==> src/rtl/uart_tx_fifo_if.sv <==
// Producer-side bus of the UART transmitter: write handshake for the TX FIFO
// plus the status flags the APB register block reads back.
interface uart_tx_fifo_if #(
  parameter int PAYLOAD_BITS = 8,
  parameter int FIFO_DEPTH   = 4
);
  localparam int LW = $clog2(FIFO_DEPTH) + 1;

  logic [PAYLOAD_BITS-1:0] uart_tx_data;
  logic                    uart_tx_valid;
  logic                    uart_tx_ready;
  logic                    uart_tx_busy;
  logic                    uart_tx_done;
  logic [LW-1:0]           uart_tx_level;

  // Producer (APB side): pushes words, observes status.
  modport master (
    output uart_tx_data, uart_tx_valid,
    input  uart_tx_ready, uart_tx_busy, uart_tx_done, uart_tx_level
  );

  // Transmitter: accepts words, reports status.
  modport slave (
    input  uart_tx_data, uart_tx_valid,
    output uart_tx_ready, uart_tx_busy, uart_tx_done, uart_tx_level
  );
endinterface

==> src/rtl/uart_tx_fifo.sv <==
// UART transmitter with a small synchronous TX FIFO.
// Frame: idle high, start bit 0, LSB-first payload, optional parity,
// STOP_BITS stop bits. Bit timing uses the same integer formula as the
// UART receiver so both ends agree on CYCLES_PER_BIT.
module uart_tx_fifo #(
  parameter int BIT_RATE     = 115200,
  parameter int CLK_HZ       = 10_000_000,
  parameter int PAYLOAD_BITS = 8,
  parameter int STOP_BITS    = 1,
  parameter int PARITY       = 0,
  parameter int FIFO_DEPTH   = 4
) (
  input  logic           clk,
  input  logic           reset,
  uart_tx_fifo_if.slave  tx_if,
  output logic           uart_txd
);

  localparam int BIT_P          = 1_000_000_000 / BIT_RATE;
  localparam int CLK_P          = 1_000_000_000 / CLK_HZ;
  localparam int CYCLES_PER_BIT = BIT_P / CLK_P;
  localparam int AW             = $clog2(FIFO_DEPTH);
  localparam int LW             = AW + 1;
  localparam int CW             = (CYCLES_PER_BIT > 1) ? $clog2(CYCLES_PER_BIT) : 1;
  localparam int BW             = $clog2(PAYLOAD_BITS + STOP_BITS);

  localparam logic [CW-1:0] CYC_LAST   = CW'(CYCLES_PER_BIT - 1);
  localparam logic [BW-1:0] DATA_LAST  = BW'(PAYLOAD_BITS - 1);
  localparam logic [BW-1:0] STOP_LAST  = BW'(STOP_BITS - 1);
  localparam logic          ODD_PARITY = (PARITY == 1);
  localparam logic          HAS_PARITY = (PARITY != 0);

  typedef enum logic [2:0] {
    S_IDLE   = 3'd0,
    S_START  = 3'd1,
    S_DATA   = 3'd2,
    S_PARITY = 3'd3,
    S_STOP   = 3'd4
  } state_t;

  // ---------------------------------------------------------------------------
  // TX FIFO
  // ---------------------------------------------------------------------------
  logic [PAYLOAD_BITS-1:0] mem [FIFO_DEPTH];
  logic [AW-1:0]           wr_ptr, rd_ptr;
  logic [LW-1:0]           count;
  logic                    full, empty, push, pop;
  logic [PAYLOAD_BITS-1:0] head;

  // ready derives only from the registered count, so pop never reaches it.
  assign full  = (count == LW'(FIFO_DEPTH));
  assign empty = (count == '0);
  assign push  = tx_if.uart_tx_valid && !full;
  assign head  = mem[rd_ptr];

  // Storage array write port.
  // NOTE: the data array has no reset; pointers and count define what is valid,
  // so a reset flushes the FIFO without clearing every entry.
  always_ff @(posedge clk) begin
    if (push) mem[wr_ptr] <= tx_if.uart_tx_data;
  end

  // Pointers wrap naturally at FIFO_DEPTH (power of two); count tracks occupancy.
  // NOTE: sequential state uses non-blocking assignments so every register
  // samples pre-edge values regardless of statement order.
  always_ff @(posedge clk or posedge reset) begin
    if (reset) begin
      wr_ptr <= '0;
      rd_ptr <= '0;
      count  <= '0;
    end else begin
      if (push) wr_ptr <= wr_ptr + AW'(1);
      if (pop)  rd_ptr <= rd_ptr + AW'(1);
      case ({push, pop})
        2'b10:   count <= count + LW'(1);
        2'b01:   count <= count - LW'(1);
        default: count <= count;
      endcase
    end
  end

  // ---------------------------------------------------------------------------
  // Transmit FSM
  // ---------------------------------------------------------------------------
  state_t                  state_q, state_d;
  logic [PAYLOAD_BITS-1:0] shift_q, shift_d;
  logic                    par_q, par_d;
  logic [CW-1:0]           cyc_q, cyc_d;
  logic [BW-1:0]           bit_q, bit_d;
  logic                    txd_d, done_q, done_d;
  logic                    bit_end;

  assign bit_end = (cyc_q == CYC_LAST);

  // Next-state, datapath and pop decode; txd is derived from the next state so
  // the pin register changes on the same edge as the state.
  // NOTE: every variable gets a default at the top so no path leaves one
  // unassigned, which would otherwise infer a latch.
  always_comb begin
    state_d = state_q;
    shift_d = shift_q;
    par_d   = par_q;
    cyc_d   = cyc_q;
    bit_d   = bit_q;
    pop     = 1'b0;
    done_d  = 1'b0;

    case (state_q)
      S_IDLE: begin
        cyc_d = '0;
        bit_d = '0;
        if (!empty) begin
          pop     = 1'b1;
          shift_d = head;
          par_d   = (^head) ^ ODD_PARITY;
          state_d = S_START;
        end
      end
      S_START: begin
        if (bit_end) begin
          cyc_d   = '0;
          state_d = S_DATA;
        end else begin
          cyc_d = cyc_q + CW'(1);
        end
      end
      S_DATA: begin
        if (bit_end) begin
          cyc_d = '0;
          if (bit_q == DATA_LAST) begin
            bit_d   = '0;
            state_d = HAS_PARITY ? S_PARITY : S_STOP;
          end else begin
            shift_d = shift_q >> 1;
            bit_d   = bit_q + BW'(1);
          end
        end else begin
          cyc_d = cyc_q + CW'(1);
        end
      end
      S_PARITY: begin
        if (bit_end) begin
          cyc_d   = '0;
          bit_d   = '0;
          state_d = S_STOP;
        end else begin
          cyc_d = cyc_q + CW'(1);
        end
      end
      S_STOP: begin
        if (bit_end) begin
          cyc_d = '0;
          if (bit_q == STOP_LAST) begin
            bit_d  = '0;
            done_d = 1'b1;
            if (!empty) begin
              // Back-to-back frame: no idle gap between stop and start.
              pop     = 1'b1;
              shift_d = head;
              par_d   = (^head) ^ ODD_PARITY;
              state_d = S_START;
            end else begin
              state_d = S_IDLE;
            end
          end else begin
            bit_d = bit_q + BW'(1);
          end
        end else begin
          cyc_d = cyc_q + CW'(1);
        end
      end
      default: begin
        state_d = S_IDLE;
        cyc_d   = '0;
        bit_d   = '0;
      end
    endcase

    case (state_d)
      S_START:  txd_d = 1'b0;
      S_DATA:   txd_d = shift_d[0];
      S_PARITY: txd_d = par_d;
      default:  txd_d = 1'b1;
    endcase
  end

  // FSM state, counters, shift register and the registered TX pin.
  always_ff @(posedge clk or posedge reset) begin
    if (reset) begin
      state_q  <= S_IDLE;
      shift_q  <= '0;
      par_q    <= 1'b0;
      cyc_q    <= '0;
      bit_q    <= '0;
      uart_txd <= 1'b1;
      done_q   <= 1'b0;
    end else begin
      state_q  <= state_d;
      shift_q  <= shift_d;
      par_q    <= par_d;
      cyc_q    <= cyc_d;
      bit_q    <= bit_d;
      uart_txd <= txd_d;
      done_q   <= done_d;
    end
  end

  assign tx_if.uart_tx_ready = !full;
  assign tx_if.uart_tx_busy  = (state_q != S_IDLE) || !empty;
  assign tx_if.uart_tx_done  = done_q;
  assign tx_if.uart_tx_level = count;

endmodule

==> src/flat_wrapper.sv <==
// flat-port wrapper written by rule: the top's interface ports become plain ports
module uart_tx_fifo_flat 
#(
  parameter int BIT_RATE     = 115200,
  parameter int CLK_HZ       = 10_000_000,
  parameter int PAYLOAD_BITS = 8,
  parameter int STOP_BITS    = 1,
  parameter int PARITY       = 0,
  parameter int FIFO_DEPTH   = 4
)
  (clk, reset, uart_txd, tx_if_uart_tx_data, tx_if_uart_tx_valid, tx_if_uart_tx_ready, tx_if_uart_tx_busy, tx_if_uart_tx_done, tx_if_uart_tx_level);
  uart_tx_fifo_if #(.PAYLOAD_BITS(PAYLOAD_BITS), .FIFO_DEPTH(FIFO_DEPTH)) tx_if_i ();
  input  logic clk;
  input  logic reset;
  output logic uart_txd;
  input wire logic [$bits(tx_if_i.uart_tx_data)-1:0] tx_if_uart_tx_data;
  input wire logic [$bits(tx_if_i.uart_tx_valid)-1:0] tx_if_uart_tx_valid;
  output wire logic [$bits(tx_if_i.uart_tx_ready)-1:0] tx_if_uart_tx_ready;
  output wire logic [$bits(tx_if_i.uart_tx_busy)-1:0] tx_if_uart_tx_busy;
  output wire logic [$bits(tx_if_i.uart_tx_done)-1:0] tx_if_uart_tx_done;
  output wire logic [$bits(tx_if_i.uart_tx_level)-1:0] tx_if_uart_tx_level;
  assign tx_if_i.uart_tx_data = tx_if_uart_tx_data;
  assign tx_if_i.uart_tx_valid = tx_if_uart_tx_valid;
  assign tx_if_uart_tx_ready = tx_if_i.uart_tx_ready;
  assign tx_if_uart_tx_busy = tx_if_i.uart_tx_busy;
  assign tx_if_uart_tx_done = tx_if_i.uart_tx_done;
  assign tx_if_uart_tx_level = tx_if_i.uart_tx_level;
  uart_tx_fifo #(.BIT_RATE(BIT_RATE), .CLK_HZ(CLK_HZ), .PAYLOAD_BITS(PAYLOAD_BITS), .STOP_BITS(STOP_BITS), .PARITY(PARITY), .FIFO_DEPTH(FIFO_DEPTH)) u_core (.clk(clk), .reset(reset), .tx_if(tx_if_i), .uart_txd(uart_txd));
endmodule
==> config.mk <==
export PLATFORM = asap7
export DESIGN_NAME = uart_tx_fifo_flat
export DESIGN_NICKNAME = d
export VERILOG_FILES = /design/src/rtl/uart_tx_fifo_if.sv /design/src/rtl/uart_tx_fifo.sv /design/src/flat_wrapper.sv
export SDC_FILE = /design/constraint.sdc
export NUM_CORES = 1
export LEC_CHECK = 0
export ABC_AREA = 1
export BUFFER_PORTS_ARGS = -buffer_cell BUFx2_ASAP7_75t_R
export CAP_MARGIN = 5
export CORE_ASPECT_RATIO = 1.25
export CORE_MARGIN = 1
export CORE_UTILIZATION = 35
export CORNER = BC
export CTS_BUF_LIST = BUFx16f_ASAP7_75t_R
export DETAILED_ROUTE_END_ITERATION = 6
export GPL_ROUTABILITY_DRIVEN = 0
export REMOVE_ABC_BUFFERS = 1
export SYNTH_ARGS = -nofsm -noshare
export SYNTH_HDL_FRONTEND = slang
export SYNTH_SLANG_ARGS = --single-unit
==> constraint.sdc <==
# times in ps, capacitances in fF
create_clock -name clk -period 242 [get_ports clk]
set_clock_uncertainty 20 [all_clocks]
set_input_delay 12.1 -clock clk [delete_from_list [all_inputs] [get_ports clk]]
set_output_delay 12.1 -clock clk [all_outputs]
set_load 2 [all_outputs]
# After elaboration in Yosys (flattened, before gate mapping)
# Memories as Yosys holds them, arrays and structs flattened.
# Cells that the tools add are included.
# classes
n_addsub	6
n_eq_ne	17
mux	38
bitwise	1
n_reduce_logical	14
# ops
operator	count
$mux W8	5
$pmux W8 S3	1
$mux W3	7
$mux W4	5
$pmux W4 S4	1
$pmux W3 S5	1
$mux W7	2
$eq A3 B2 Y1 const B	4
$mux W1	12
$ne A2 B1 Y1 const B	4
$reduce_xor A8 Y1	1
$add A7 B1 Y7 const B	1
$eq A7 B7 Y1 const B	1
$eq A3 B1 Y1 const B	2
$eq A3 B3 Y1 const B	2
$logic_not A3 Y1	2
$pmux W3 S2	1
$reduce_bool A3 Y1	2
$reduce_and A5 Y1	1
$add A2 B1 Y2 const B	2
$add A4 B1 Y4 const B	1
$eq A4 B3 Y1 const B	1
$logic_not A4 Y1	1
$pmux W1 S2	2
other kinds (13)	14
# totals
register_bits	32
mem_bits_rw	32
input_bits	11
out_inout_bits	7
memories	1
# mem_list
name	depth	word_bits	read_ports	rd_clocked_by_memory_dff	wr	line_no	source
u_core.mem	4	8	1	0	1	uart_tx_fifo.sv:44	logic [PAYLOAD_BITS-1:0] mem [FIFO_DEPTH];

# Longest topological paths before layout
# Gate-level depths: netlist of the first run.
# logic_depth
ltp_word	7
depth_mapped	11
ltp_nobuf	9

# Least setup slack after synthesis of the first run
# Ideal clock, no wire load.
# synth_path
kind	flip-flop to flip-flop
startpoint	register u_core.rd_ptr[1]
endpoint	register u_core.uart_txd
setup_ps	15.1
arrival_ps	201.8
t_required_ps	206.9
setup_slack_ps	5.2
stages_incl_launch_ff	12
path_buffers	2
period_less_slack_ps	236.8
cell_sequence	DFFASRHQNx1 > BUFx12f > INVx11 > BUFx12f > NOR2x2 > NOR2x2 > NOR2x2 > XOR2x1 > XOR2x2 > XOR2x1 > AOI21x1 > OAI21x1
# synth_between
elab_chain_len	7
elab_cells_between_ends	11
# synth_rtl
element	line_no	source
start: declaration	uart_tx_fifo.sv:45	logic [AW-1:0] wr_ptr, rd_ptr;
start signal: assignment	uart_tx_fifo.sv:73	if (pop) rd_ptr <= rd_ptr + AW'(1);
$mem_v2 Z4 W8 *	-	
$reduce_xor A8 Y1	uart_tx_fifo.sv:115, uart_tx_fifo.sv:160	
$mux W1	uart_tx_fifo.sv:112, uart_tx_fifo.sv:156	
$mux W1	uart_tx_fifo.sv:153	if (bit_q == STOP_LAST) begin
$mux W1	uart_tx_fifo.sv:151	if (bit_end) begin
$pmux W1 S2	uart_tx_fifo.sv:108	case (state_q)
$pmux W1 S3 *	uart_tx_fifo.sv:179	case (state_d)
net u_core.txd_d	uart_tx_fifo.sv:90	logic txd_d, done_q, done_d;
end signal: assignment	uart_tx_fifo.sv:203	uart_txd <= txd_d;
end: declaration	uart_tx_fifo.sv:16	output logic uart_txd
# Mark *: on every way through the listed nets, which the timed path passes. The rest lies on a longest branch. The select of a mux whose other input is x is not followed.
# A chain may end at the register's enable or synchronous reset.

# Final worst setup path of the first run
# Ends and elaborated chain as after synthesis.

==> flow_summary.yaml, run 1 <==
outcome:
  status: "completed"
global_route:
  grt_remaining_overflow: 0
  grt_pass1_wl_mm: 1.43
  grt_max_degree: 18
  grt_pass1_vias: 3139
  grt.total_usage: 0.0550
synth:
  yosys_warnings: 1
  ys_seq_area_frac: 0.416
  yosys.area_share.adder: 0
  post_synth_xor_area_fraction: 0.0450
  synth_top_cell_by_area: "DFFASRHQNx1"
  syn_area_per_cell_um2: 0.139
  synth_top_area_share: 0.235
  synth_comb_area_leader: "simple AND/OR/NAND/NOR gates"
  ys_seq_elements: 64
  synth_area_um2: 51.5
  synth-compound-area-share: 0.188
  syn-instance-count: 371
  synthTopCellsByArea: "DFFASRHQNx1 24%, DFFHQNx1 18%, NOR2x1 8.3%, NOR2x2 6.8%, OAI21x1 6.3%"
  ys_types: 32
  synthSimpleGateAreaFrac: 0.276
finish:
  area_growth_pct: 24.9
  final_cells: 586
  mostFrequentLayoutCell: "BUFx2"
  insertedDiodeCount: 0
  final_nets: 494
  most-common-layout-cells: "53 x BUFx2, 48 x NOR2x1, 41 x INVx1"
  layout-drive-gt1-share: 0.355
placed_design:
  portBuffers: 17
  dpl.hpwl_um: 629
  placed_cells: 531
  pre_cts_slack_ps: 5.53
critical_path:
  crit_type: "flip-flop to flip-flop"
  critPathArrivalTime_ps: 237
  path_max_fanout: 17
  endpoint_kind: "flip-flop"
  cp-start-kind: "flip-flop"
  crit_required_ps: 243
floorplan:
  fp-row-count: 49
  dieArea_um2: 200
  io-pin-count: 18
  initial_core_util: 0.361
  fp.dieH_um: 15.6
  fp.coreArea_um2: 143
  die_w_um: 12.9
power_and_ir_drop:
  p_clk_frac: 0.278
  p_sw_uw: 616
  finalPower_mw: 1.92
  power.share.combinational: 0.368
  p_leak_nw: 41.2
  switching_share: 0.320
  p_int_mw: 1.31
  seqPwrFrac: 0.354
  vdd_ir_drop_max_mv: 7.69
  p_per_area_nw_per_um2: 29900
timing:
  tightestPinTransition_ps: 102
  min_period_over_period: 0.975
  relSlewSlack: 0.683
  max_freq_mhz: 4240
  rsz0062_at_grt: "yes"
  tns_ps: 0
  fin_ws_ps: 6.03
  timing_hold_violations_final: 0
  setup_viol: 0
  drv_slew: 0
  timing.final.crit_period_ps: 236
clocking:
  cts_sinks: 64
  cts_made_buffers: 9
  clock_latency_ps: 38
  clkSlewWorstSetupHoldPaths_ps: 8
  root_buffer: "BUFx16f"
  htree_levels: 3
  cts_tree: "built"
  clk_path_buf_depth: 2
detailed_routing:
  routed-wl-m3_um: 441
  wire_per_inst_um: 1.43
  viasPerCell: 5.46
  first_pass_iters: 4
  m2Wirelength_um: 348
  drtAntennaViolNets: 0
  route.vias.total: 3199
  drcViolationCount: 0
  wl_m4_um: 26
  drtIter0Drc: 68
  finalWirelength_um: 840
job:
  drv_cap: 0
min_path:
  hold_path.class: "primary input to async pin"
## repair_timing
item,in CTS,in global routing
hold buffers,36,0
hold endpoints to repair,49,0
setup buffers,0,3
endpoints found under the setup margin,0,2
gates resized for setup,0,4
## layout make-up
type,instances,area (µm²)
flip-flops and latches,64,21.5
clock buffers,9,2.89
clock inverters,7,0.408
fillers,721,78.5
multi-input cells,249,26.3
repair buffers,81,6.78
well taps,98,2.86
inverters,46,2.27
tie cells,32,1.40
## metal layers
metal / vias to the layer above / share of wire / track usage
M7: - / 0 / 0
M6: 0 / 0 / 0
M5: 0 / 0.027 / 0.0198
M4: 20 / 0.031 / 0.0112
M3: 69 / 0.53 / 0.117
M2: 1744 / 0.41 / 0.118
M1: 1366 / - / -
## sequential cells by signal, indices dropped and copies added (netlist names), 2 cells and up
register and count:
u_core.shift_q 8, u_core.state_q 3, u_core.rd_ptr 2, u_core.wr_ptr 2
u_core.bit_q 4, u_core.tx_if.uart_tx_level 3, u_core.mem 32, u_core.cyc_q 7
## metrics by stage
stage	cell area, µm²	utilization	hold slack (ps)
2_1_floorplan	51.4	-	-4.32
3_3_place_gp	57.9	0.405	11.4
3_5_place_dp	57.9	0.405	11.6
4_1_cts	63.8	0.447	3.17
5_1_grt	64.4	0.451	6.35
6_report	64.4	0.451	1.68
## cells by family after synthesis
family,count (synthesis)
xor+xnor,14
simple gates,142
compound gates,93
flops,64
other cells,1
buf+inv,57
## power by group through the flow
stage | Sequential, mW | Clock [mW] | Combinational (mW)
3_3_place_gp | 0.689 | 0 | 0.661
3_5_place_dp | 0.688 | 0 | 0.666
4_1_cts | 0.681 | 0.538 | 0.711
5_1_grt | 0.689 | 0.552 | 0.742
6_report | 0.681 | 0.534 | 0.708
2_1_floorplan | 0.674 | 0 | 0.587
## synth_stat cells
cell	count
DFFASRHQNx1	32
NAND3x1	2
BUFx3	5
AND2x2	12
OAI21x1	28
XOR2x1	5
TIEHIx1	1
NOR2x1	49
NAND2x2	1
NAND2x1	33
DFFHQNx1	32
INVx11	1
NOR3x1	1
AO21x1	32
OR5x1	1
OA21x2	22
AOI22x1	4
BUFx2	2
AOI21x1	6
OA211x2	1
INVx3	1
BUFx12f	3
AND4x1	2
AND3x1	15
XOR2x2	8
AND2x4	1
OR4x1	1
XNOR2x2	1
INVx2	5
BUFx6f	1
INVx1	39
NOR2x2	24
## worst max-delay path: stages, from the launching register on
cell and delay (ps):
DFFASRHQNx1 42, BUFx6f 20, INVx11 13, NOR2x1 11
NOR2x1 13, NOR2x2 13, XOR2x1 19, XOR2x2 26
XOR2x1 16, AOI21x1 12, OAI21x1 12
## path summary, 6_finish.rpt
check | slack (ps) | end | start | depth (start not counted)
worst max-delay path | 6 | u_core.uart_txd | u_core.rd_ptr[1] | 10
worst max register to register | 6 | u_core.uart_txd | u_core.rd_ptr[1] | 10
worst min register to register | 18 | u_core.shift_q[2] | u_core.shift_q[2] | 1
max in group asynchronous | 131 | u_core.uart_txd | reset | 5
worst min-delay path | 2 | u_core.wr_ptr[0] | reset | 4
min in group clk | 8 | u_core.mem[0][4] | tx_if_uart_tx_data[4] | 5
(Power assumes the default switching activity.)
==> run 2: changes to the inputs <==
--- a/config.mk
+++ b/config.mk
@@ -5,7 +5,6 @@
 export SDC_FILE = /design/constraint.sdc
 export NUM_CORES = 1
 export LEC_CHECK = 0
-export ABC_AREA = 1
 export BUFFER_PORTS_ARGS = -buffer_cell BUFx2_ASAP7_75t_R
 export CAP_MARGIN = 5
 export CORE_ASPECT_RATIO = 1.25
==> flow_summary.yaml, run 2 <==
clocking:
  root_buffer: "BUFx16f"
  clkSlewWorstSetupHoldPaths_ps: 8
  clk_path_buf_depth: 2
  cts_sinks: 64
  clock_latency_ps: 40
  cts_made_buffers: 9
  cts_tree: "built"
  htree_levels: 3
critical_path:
  max_stage_delay_ps: 41
  cp_top_family: "compound AO/OA/AOI/OAI gates"
  r2r_end: "u_core.par_q"
  critPathArrivalTime_ps: 240
  reg2reg_depth: 8
  critPathBufInv: 2
  path_max_fanout: 14
  r2r_start: "u_core.rd_ptr[0]"
  endpoint_kind: "flip-flop"
  crit_type: "flip-flop to flip-flop"
  ff2ff_setup_slack_ps: 3
  crit_required_ps: 243
  crit_path_top_delay_cell: "DFFASRHQNx1"
  cp-start-kind: "flip-flop"
  crit_chain: "BUFx6f > BUFx12f > AND2x2 > AOI211x1 > AO211x2 > AO211x2 > OA211x2 > OA31x2"
  crit_top_cell: "AO211x2"
finish:
  fillCellCount: 753
  fin_area_um2: 66.3
  final_cells: 572
  largest_register_ffs: 32
  largest-register: "u_core.mem"
  final_nets: 476
  mostFrequentLayoutCell: "BUFx2"
  most-common-layout-cells: "54 x BUFx2, 40 x AO21x1, 37 x INVx1"
  final_core_util: 0.435
  area_growth_pct: 22.7
  insertedDiodeCount: 0
  layout-drive-gt1-share: 0.381
  reg_top3: "u_core.mem x32, u_core.shift_q x8, u_core.cyc_q x7"
floorplan:
  die_w_um: 13.1
  initial_core_util: 0.355
  fp.coreArea_um2: 152
  fp.dieH_um: 15.9
  dieArea_um2: 209
  io-pin-count: 18
  fp-row-count: 51
synth:
  ys_seq_elements: 64
  synth_ff_type: "DFFHQNx1"
  syn_area_per_cell_um2: 0.147
  ys_seq_area_frac: 0.397
  synth_area_um2: 54.1
  yosysMostFrequentCell: "AO21x1"
  ys_top_cells_by_count: "40 x AO21x1, 37 x INVx1, 37 x NOR2x1"
  synth_top_cell_by_area: "DFFASRHQNx1"
  yosys_warnings: 1
  syn-instance-count: 367
  synthTopCellsByArea: "DFFASRHQNx1 22%, DFFHQNx1 17%, AO211x2 9.5%, AO21x1 6.5%, NOR2x1 6.0%"
  synth_top_area_share: 0.224
  ys_types: 36
  async_flop_share: 0.500
min_path:
  worstHoldStart: "tx_if_uart_tx_valid"
  holdPathEnd: "u_core.tx_if.uart_tx_level[2]"
  holdPathStages: 4
  hold_path.class: "primary input to flip-flop"
outcome:
  status: "completed"
detailed_routing:
  drcViolationCount: 0
  route.vias.total: 3597
  drtIter0Drc: 69
  wl_m4_um: 46
  finalWirelength_um: 946
  first_pass_iters: 3
  m2Wirelength_um: 356
  drtAntennaViolNets: 0
  wire_per_inst_um: 1.65
  routed-wl-m3_um: 516
  viasPerCell: 6.29
power_and_ir_drop:
  switching_share: 0.306
  p_sw_uw: 568
  p_per_area_nw_per_um2: 28000
  p_leak_nw: 36.9
  vdd_ir_drop_max_mv: 8.47
  power.share.combinational: 0.321
  p_int_mw: 1.29
  p_clk_frac: 0.318
  seqPwrFrac: 0.361
global_route:
  grt_pass1_wl_mm: 1.58
  grt_pass1_vias: 3551
  grt_max_degree: 33
  grt_remaining_overflow: 0
  grt.total_usage: 0.0583
placed_design:
  dpl.hpwl_um: 687
  dpl_cell_area_um2: 59.6
  placed_cells: 517
  portBuffers: 17
timing:
  tns_ps: 0
  tightestPinTransition_ps: 63.6
  rsz0062_at_grt: "no"
  drv_slew: 0
  timing_hold_violations_final: 0
  holdWs_ps: 2.60
  max_freq_mhz: 4180
  timing.final.crit_period_ps: 239
  relSlewSlack: 0.801
  setup_viol: 0
  min_period_over_period: 0.989
job:
  drv_cap: 0
==> run 2: cell count changes in the layout (fill, tap and decap cells not counted), sizes merged, moves of 15 or more <==
cell	delta
NOR2	-36
NAND2	-19
AO211	+22
AOI211	+15
OA21	-16
OAI21	-23
==> run 2: power by group through the flow <==
stage          clock [mW]  combinational (mW)  sequential [mW]
4_1_cts             0.597               0.596            0.674
2_1_floorplan           0               0.473            0.676
6_report            0.591               0.596            0.671
5_1_grt             0.612               0.624            0.678
3_5_place_dp            0               0.552            0.681
3_3_place_gp            0               0.547            0.682
==> run 2: worst max-delay path by stage <==
stage                                start  slack, ps  depth (start not counted)         endpoint
after floorplan           u_core.rd_ptr[0]        -34                          6     u_core.par_q
after CTS                 u_core.rd_ptr[0]          4                          8     u_core.par_q
after detailed placement  u_core.rd_ptr[0]          2                          6  u_core.uart_txd
after global routing      u_core.rd_ptr[0]        0.3                          8     u_core.par_q
final                     u_core.rd_ptr[0]          3                          8     u_core.par_q
after global placement    u_core.rd_ptr[0]          2                          6  u_core.uart_txd
==> run 2: area by class of cell <==
cell class	instances	area, µm²	share of cell area
clock buffers	10	3.21	0.0484
clock inverters	6	0.496	0.00747
inverters	39	1.79	0.0270
multi-input cells	247	29.2	0.441
flip-flops and latches	64	21.5	0.324
well taps	102	2.97	0.0448
tie cells	32	1.40	0.0211
repair buffers	71	5.72	0.0862
repair inverters	1	0.0583	0.000879
==> run 2: cells by family (layout without fill, tap and decap cells) <==
group                     after synthesis  in the layout  share of synthesized area
other                                   1             32                   0.000809
AOI/OAI and AO/OA                     123            123                      0.320
and+or+nand+nor                       114            114                      0.190
xor gates and xnor gates               10             10                     0.0297
DFF                                    64             64                      0.397
buffers and inverters                  55            127                     0.0628
==> run 2: what timing repair did <==
action	4_1_cts	5_1_grt
setup buffers	1	0
hold endpoints to repair	68	0
hold buffers	37	0
endpoints found under the setup margin	1	3
cloned	1	0
pin swaps	0	1
resized for setup	0	2
==> run 2: routing by layer <==
layer,vias to the layer above,share of wire,track usage
M1,1460,-,-
M2,2007,0.38,0.113
M7,-,0,0
M3,106,0.55,0.132
M4,24,0.049,0.0125
M5,0,0.029,0.0243
M6,0,0,0
==> run 2: through the flow <==
stage	total power [mW]	setup slack [ps]
6_report	1.86	2.58
5_1_grt	1.91	0.250
4_1_cts	1.87	4.13
3_5_place_dp	1.23	2.04
3_3_place_gp	1.23	2.48
2_1_floorplan	1.15	-34.4
==> run 2: worst register-to-register path: stages, from the launching register on <==
cell and delay, ps:
DFFASRHQNx1 41, BUFx6f 19, BUFx12f 16, AND2x2 20, AOI211x1 20, AO211x2 24
AO211x2 21, OA211x2 20, OA31x2 19
==> run 3: changes to the inputs <==
--- a/config.mk
+++ b/config.mk
@@ -5,6 +5,7 @@
 export SDC_FILE = /design/constraint.sdc
 export NUM_CORES = 1
 export LEC_CHECK = 0
+export ABC_AREA = 1
 export BUFFER_PORTS_ARGS = -buffer_cell BUFx2_ASAP7_75t_R
 export CAP_MARGIN = 5
 export CORE_ASPECT_RATIO = 1.25
==> constraint.sdc (replaced) <==
# times in ps, capacitances in fF
create_clock -name clk -period 259 [get_ports clk]
set_clock_uncertainty 20 [all_clocks]
set_input_delay 12.95 -clock clk [delete_from_list [all_inputs] [get_ports clk]]
set_output_delay 12.95 -clock clk [all_outputs]
set_load 2 [all_outputs]
==> flow_summary.yaml, run 3 (synthesis gave the netlist of run 1 again) <==
outcome:
  status: "completed"
critical_path:
  critPathArrivalTime_ps: 250
  endpoint_kind: "flip-flop"
  cp-start-kind: "flip-flop"
  crit_type: "flip-flop to flip-flop"
  path_max_fanout: 18
  crit_required_ps: 260
min_path:
  hold_path.class: "primary input to async pin"
placed_design:
  dpl.hpwl_um: 613
  pre_cts_slack_ps: 10.6
  dpl_cell_area_um2: 56.6
  placed_cells: 517
  portBuffers: 17
finish:
  area_growth_pct: 22.8
  final_nets: 484
  largest-register: "u_core.mem"
  layout-drive-gt1-share: 0.339
  insertedDiodeCount: 0
  most-common-layout-cells: "55 x BUFx2, 49 x NOR2x1, 41 x INVx1"
  mostFrequentLayoutCell: "BUFx2"
  reg_top3: "u_core.mem x32, u_core.shift_q x8, u_core.cyc_q x7"
  final_cells: 576
  largest_register_ffs: 32
  fin_area_um2: 63.3
clocking:
  clk_path_buf_depth: 2
  root_buffer: "BUFx16f"
  clkSlewWorstSetupHoldPaths_ps: 8
  cts_sinks: 64
  clock_latency_ps: 38
  cts_made_buffers: 9
  htree_levels: 3
  cts_tree: "built"
floorplan:
  fp-row-count: 49
  initial_core_util: 0.361
  die_w_um: 12.9
  fp.coreArea_um2: 143
  fp.dieH_um: 15.6
  io-pin-count: 18
  dieArea_um2: 200
timing:
  timing_hold_violations_final: 0
  relSlewSlack: 0.743
  max_freq_mhz: 4020
  setup_viol: 0
  drv_slew: 0
  tightestPinTransition_ps: 82.2
  fin_ws_ps: 10.1
  min_period_over_period: 0.961
  rsz0062_at_grt: "no"
  timing.final.crit_period_ps: 249
detailed_routing:
  viasPerCell: 5.76
  drtIter0Drc: 47
  drtAntennaViolNets: 0
  wl_m4_um: 36
  m2Wirelength_um: 337
  route.vias.total: 3319
  drcViolationCount: 0
  routed-wl-m3_um: 447
  finalWirelength_um: 840
  first_pass_iters: 3
  wire_per_inst_um: 1.46
global_route:
  grt_pass1_vias: 3195
  grt_pass1_wl_mm: 1.43
  grt_max_degree: 20
  grt.total_usage: 0.0545
  grt_remaining_overflow: 0
power_and_ir_drop:
  vdd_ir_drop_max_mv: 5.66
  p_per_area_nw_per_um2: 28200
  p_leak_nw: 39.3
job:
  drv_cap: 0
## run 3: changes by cell type in the layout (fill, tap and decap cells not counted), sizes merged, moves of 6 or more
cell and change:
NOR2 +36, OAI21 +23, AO211 -22, NAND2 +19
OA21 +16, AOI211 -15, AND2 -13, OA211 -12
XOR2 +10, AO21 -8, INV +8, OR3 -8
AO221 -7, XNOR2 -6
## run 3: worst max-delay path, cell delays in order, from the launching register on
cell,delay [ps]
DFFASRHQNx1,41
BUFx10,25
INVx6,15
BUFx6f,17
NOR2x2,7
NOR2x2,10
NOR2x2,10
XOR2x1,18
XOR2x1,19
XOR2x1,17
AOI21x1,11
OAI21x1,11
## run 3: power breakdown
| group | leakage, nW | switching, mW | internal [mW] | total (mW) |
|---|---|---|---|---|
| Sequential | 8.41 | 0.113 | 0.524 | 0.637 |
| Combinational | 27.7 | 0.287 | 0.363 | 0.650 |
| Clock | 3.18 | 0.177 | 0.324 | 0.501 |
| Total | 39.3 | 0.577 | 1.21 | 1.79 |
## run 3: final cells by class
type	count	area, µm²
Multi-Input combinational cell	249	26.3
Clock inverter	7	0.423
Tie cell	32	1.40
Sequential cell	64	21.5
Timing Repair inverter	1	0.117
Fill cell	746	79.6
Tap cell	98	2.86
Clock buffer	9	2.89
Timing Repair Buffer	70	5.61
Inverter	46	2.26
## run 3: repair_timing
item,in CTS,in global routing
endpoints found under the setup margin,0,1
setup buffers,0,4
endpoints found under the hold margin,47,0
resized for setup,0,3
hold buffers,38,0
## run 3: layer usage
layer	GRT usage	share of wire
M4	0.0190	0.043
M2	0.118	0.40
M5	0.0159	0.024
M7	0	0
M3	0.112	0.53
M6	0	0
## run 3: worst paths after layout
path | startpoint | to | slack, ps | cells past startpoint
worst max-delay path | u_core.rd_ptr[1] | u_core.uart_txd | 10 | 11
worst max register to register | u_core.rd_ptr[1] | u_core.uart_txd | 10 | 11
min in group clk | tx_if_uart_tx_data[2] | u_core.mem[2][2] | 9 | 5
max in group asynchronous | reset | u_core.uart_txd | 146 | 6
worst min register to register | u_core.shift_q[2] | u_core.shift_q[2] | 19 | 1
worst min-delay path | reset | u_core.bit_q[2] | 8 | 5
## run 3: metrics by stage
| step | power [mW] | hold WS, ps | utilization | setup TNS (ps) |
|---|---|---|---|---|
| finish | 1.79 | 8.04 | 0.443 | 0 |
| CTS | 1.79 | 8.21 | 0.438 | 0 |
| detailed placement | 1.25 | 12.5 | 0.396 | 0 |
| floorplan | 1.18 | -3.47 | - | -78.2 |
| global placement | 1.25 | 12.3 | 0.396 | 0 |
| global route | 1.84 | 9.83 | 0.443 | 0 |
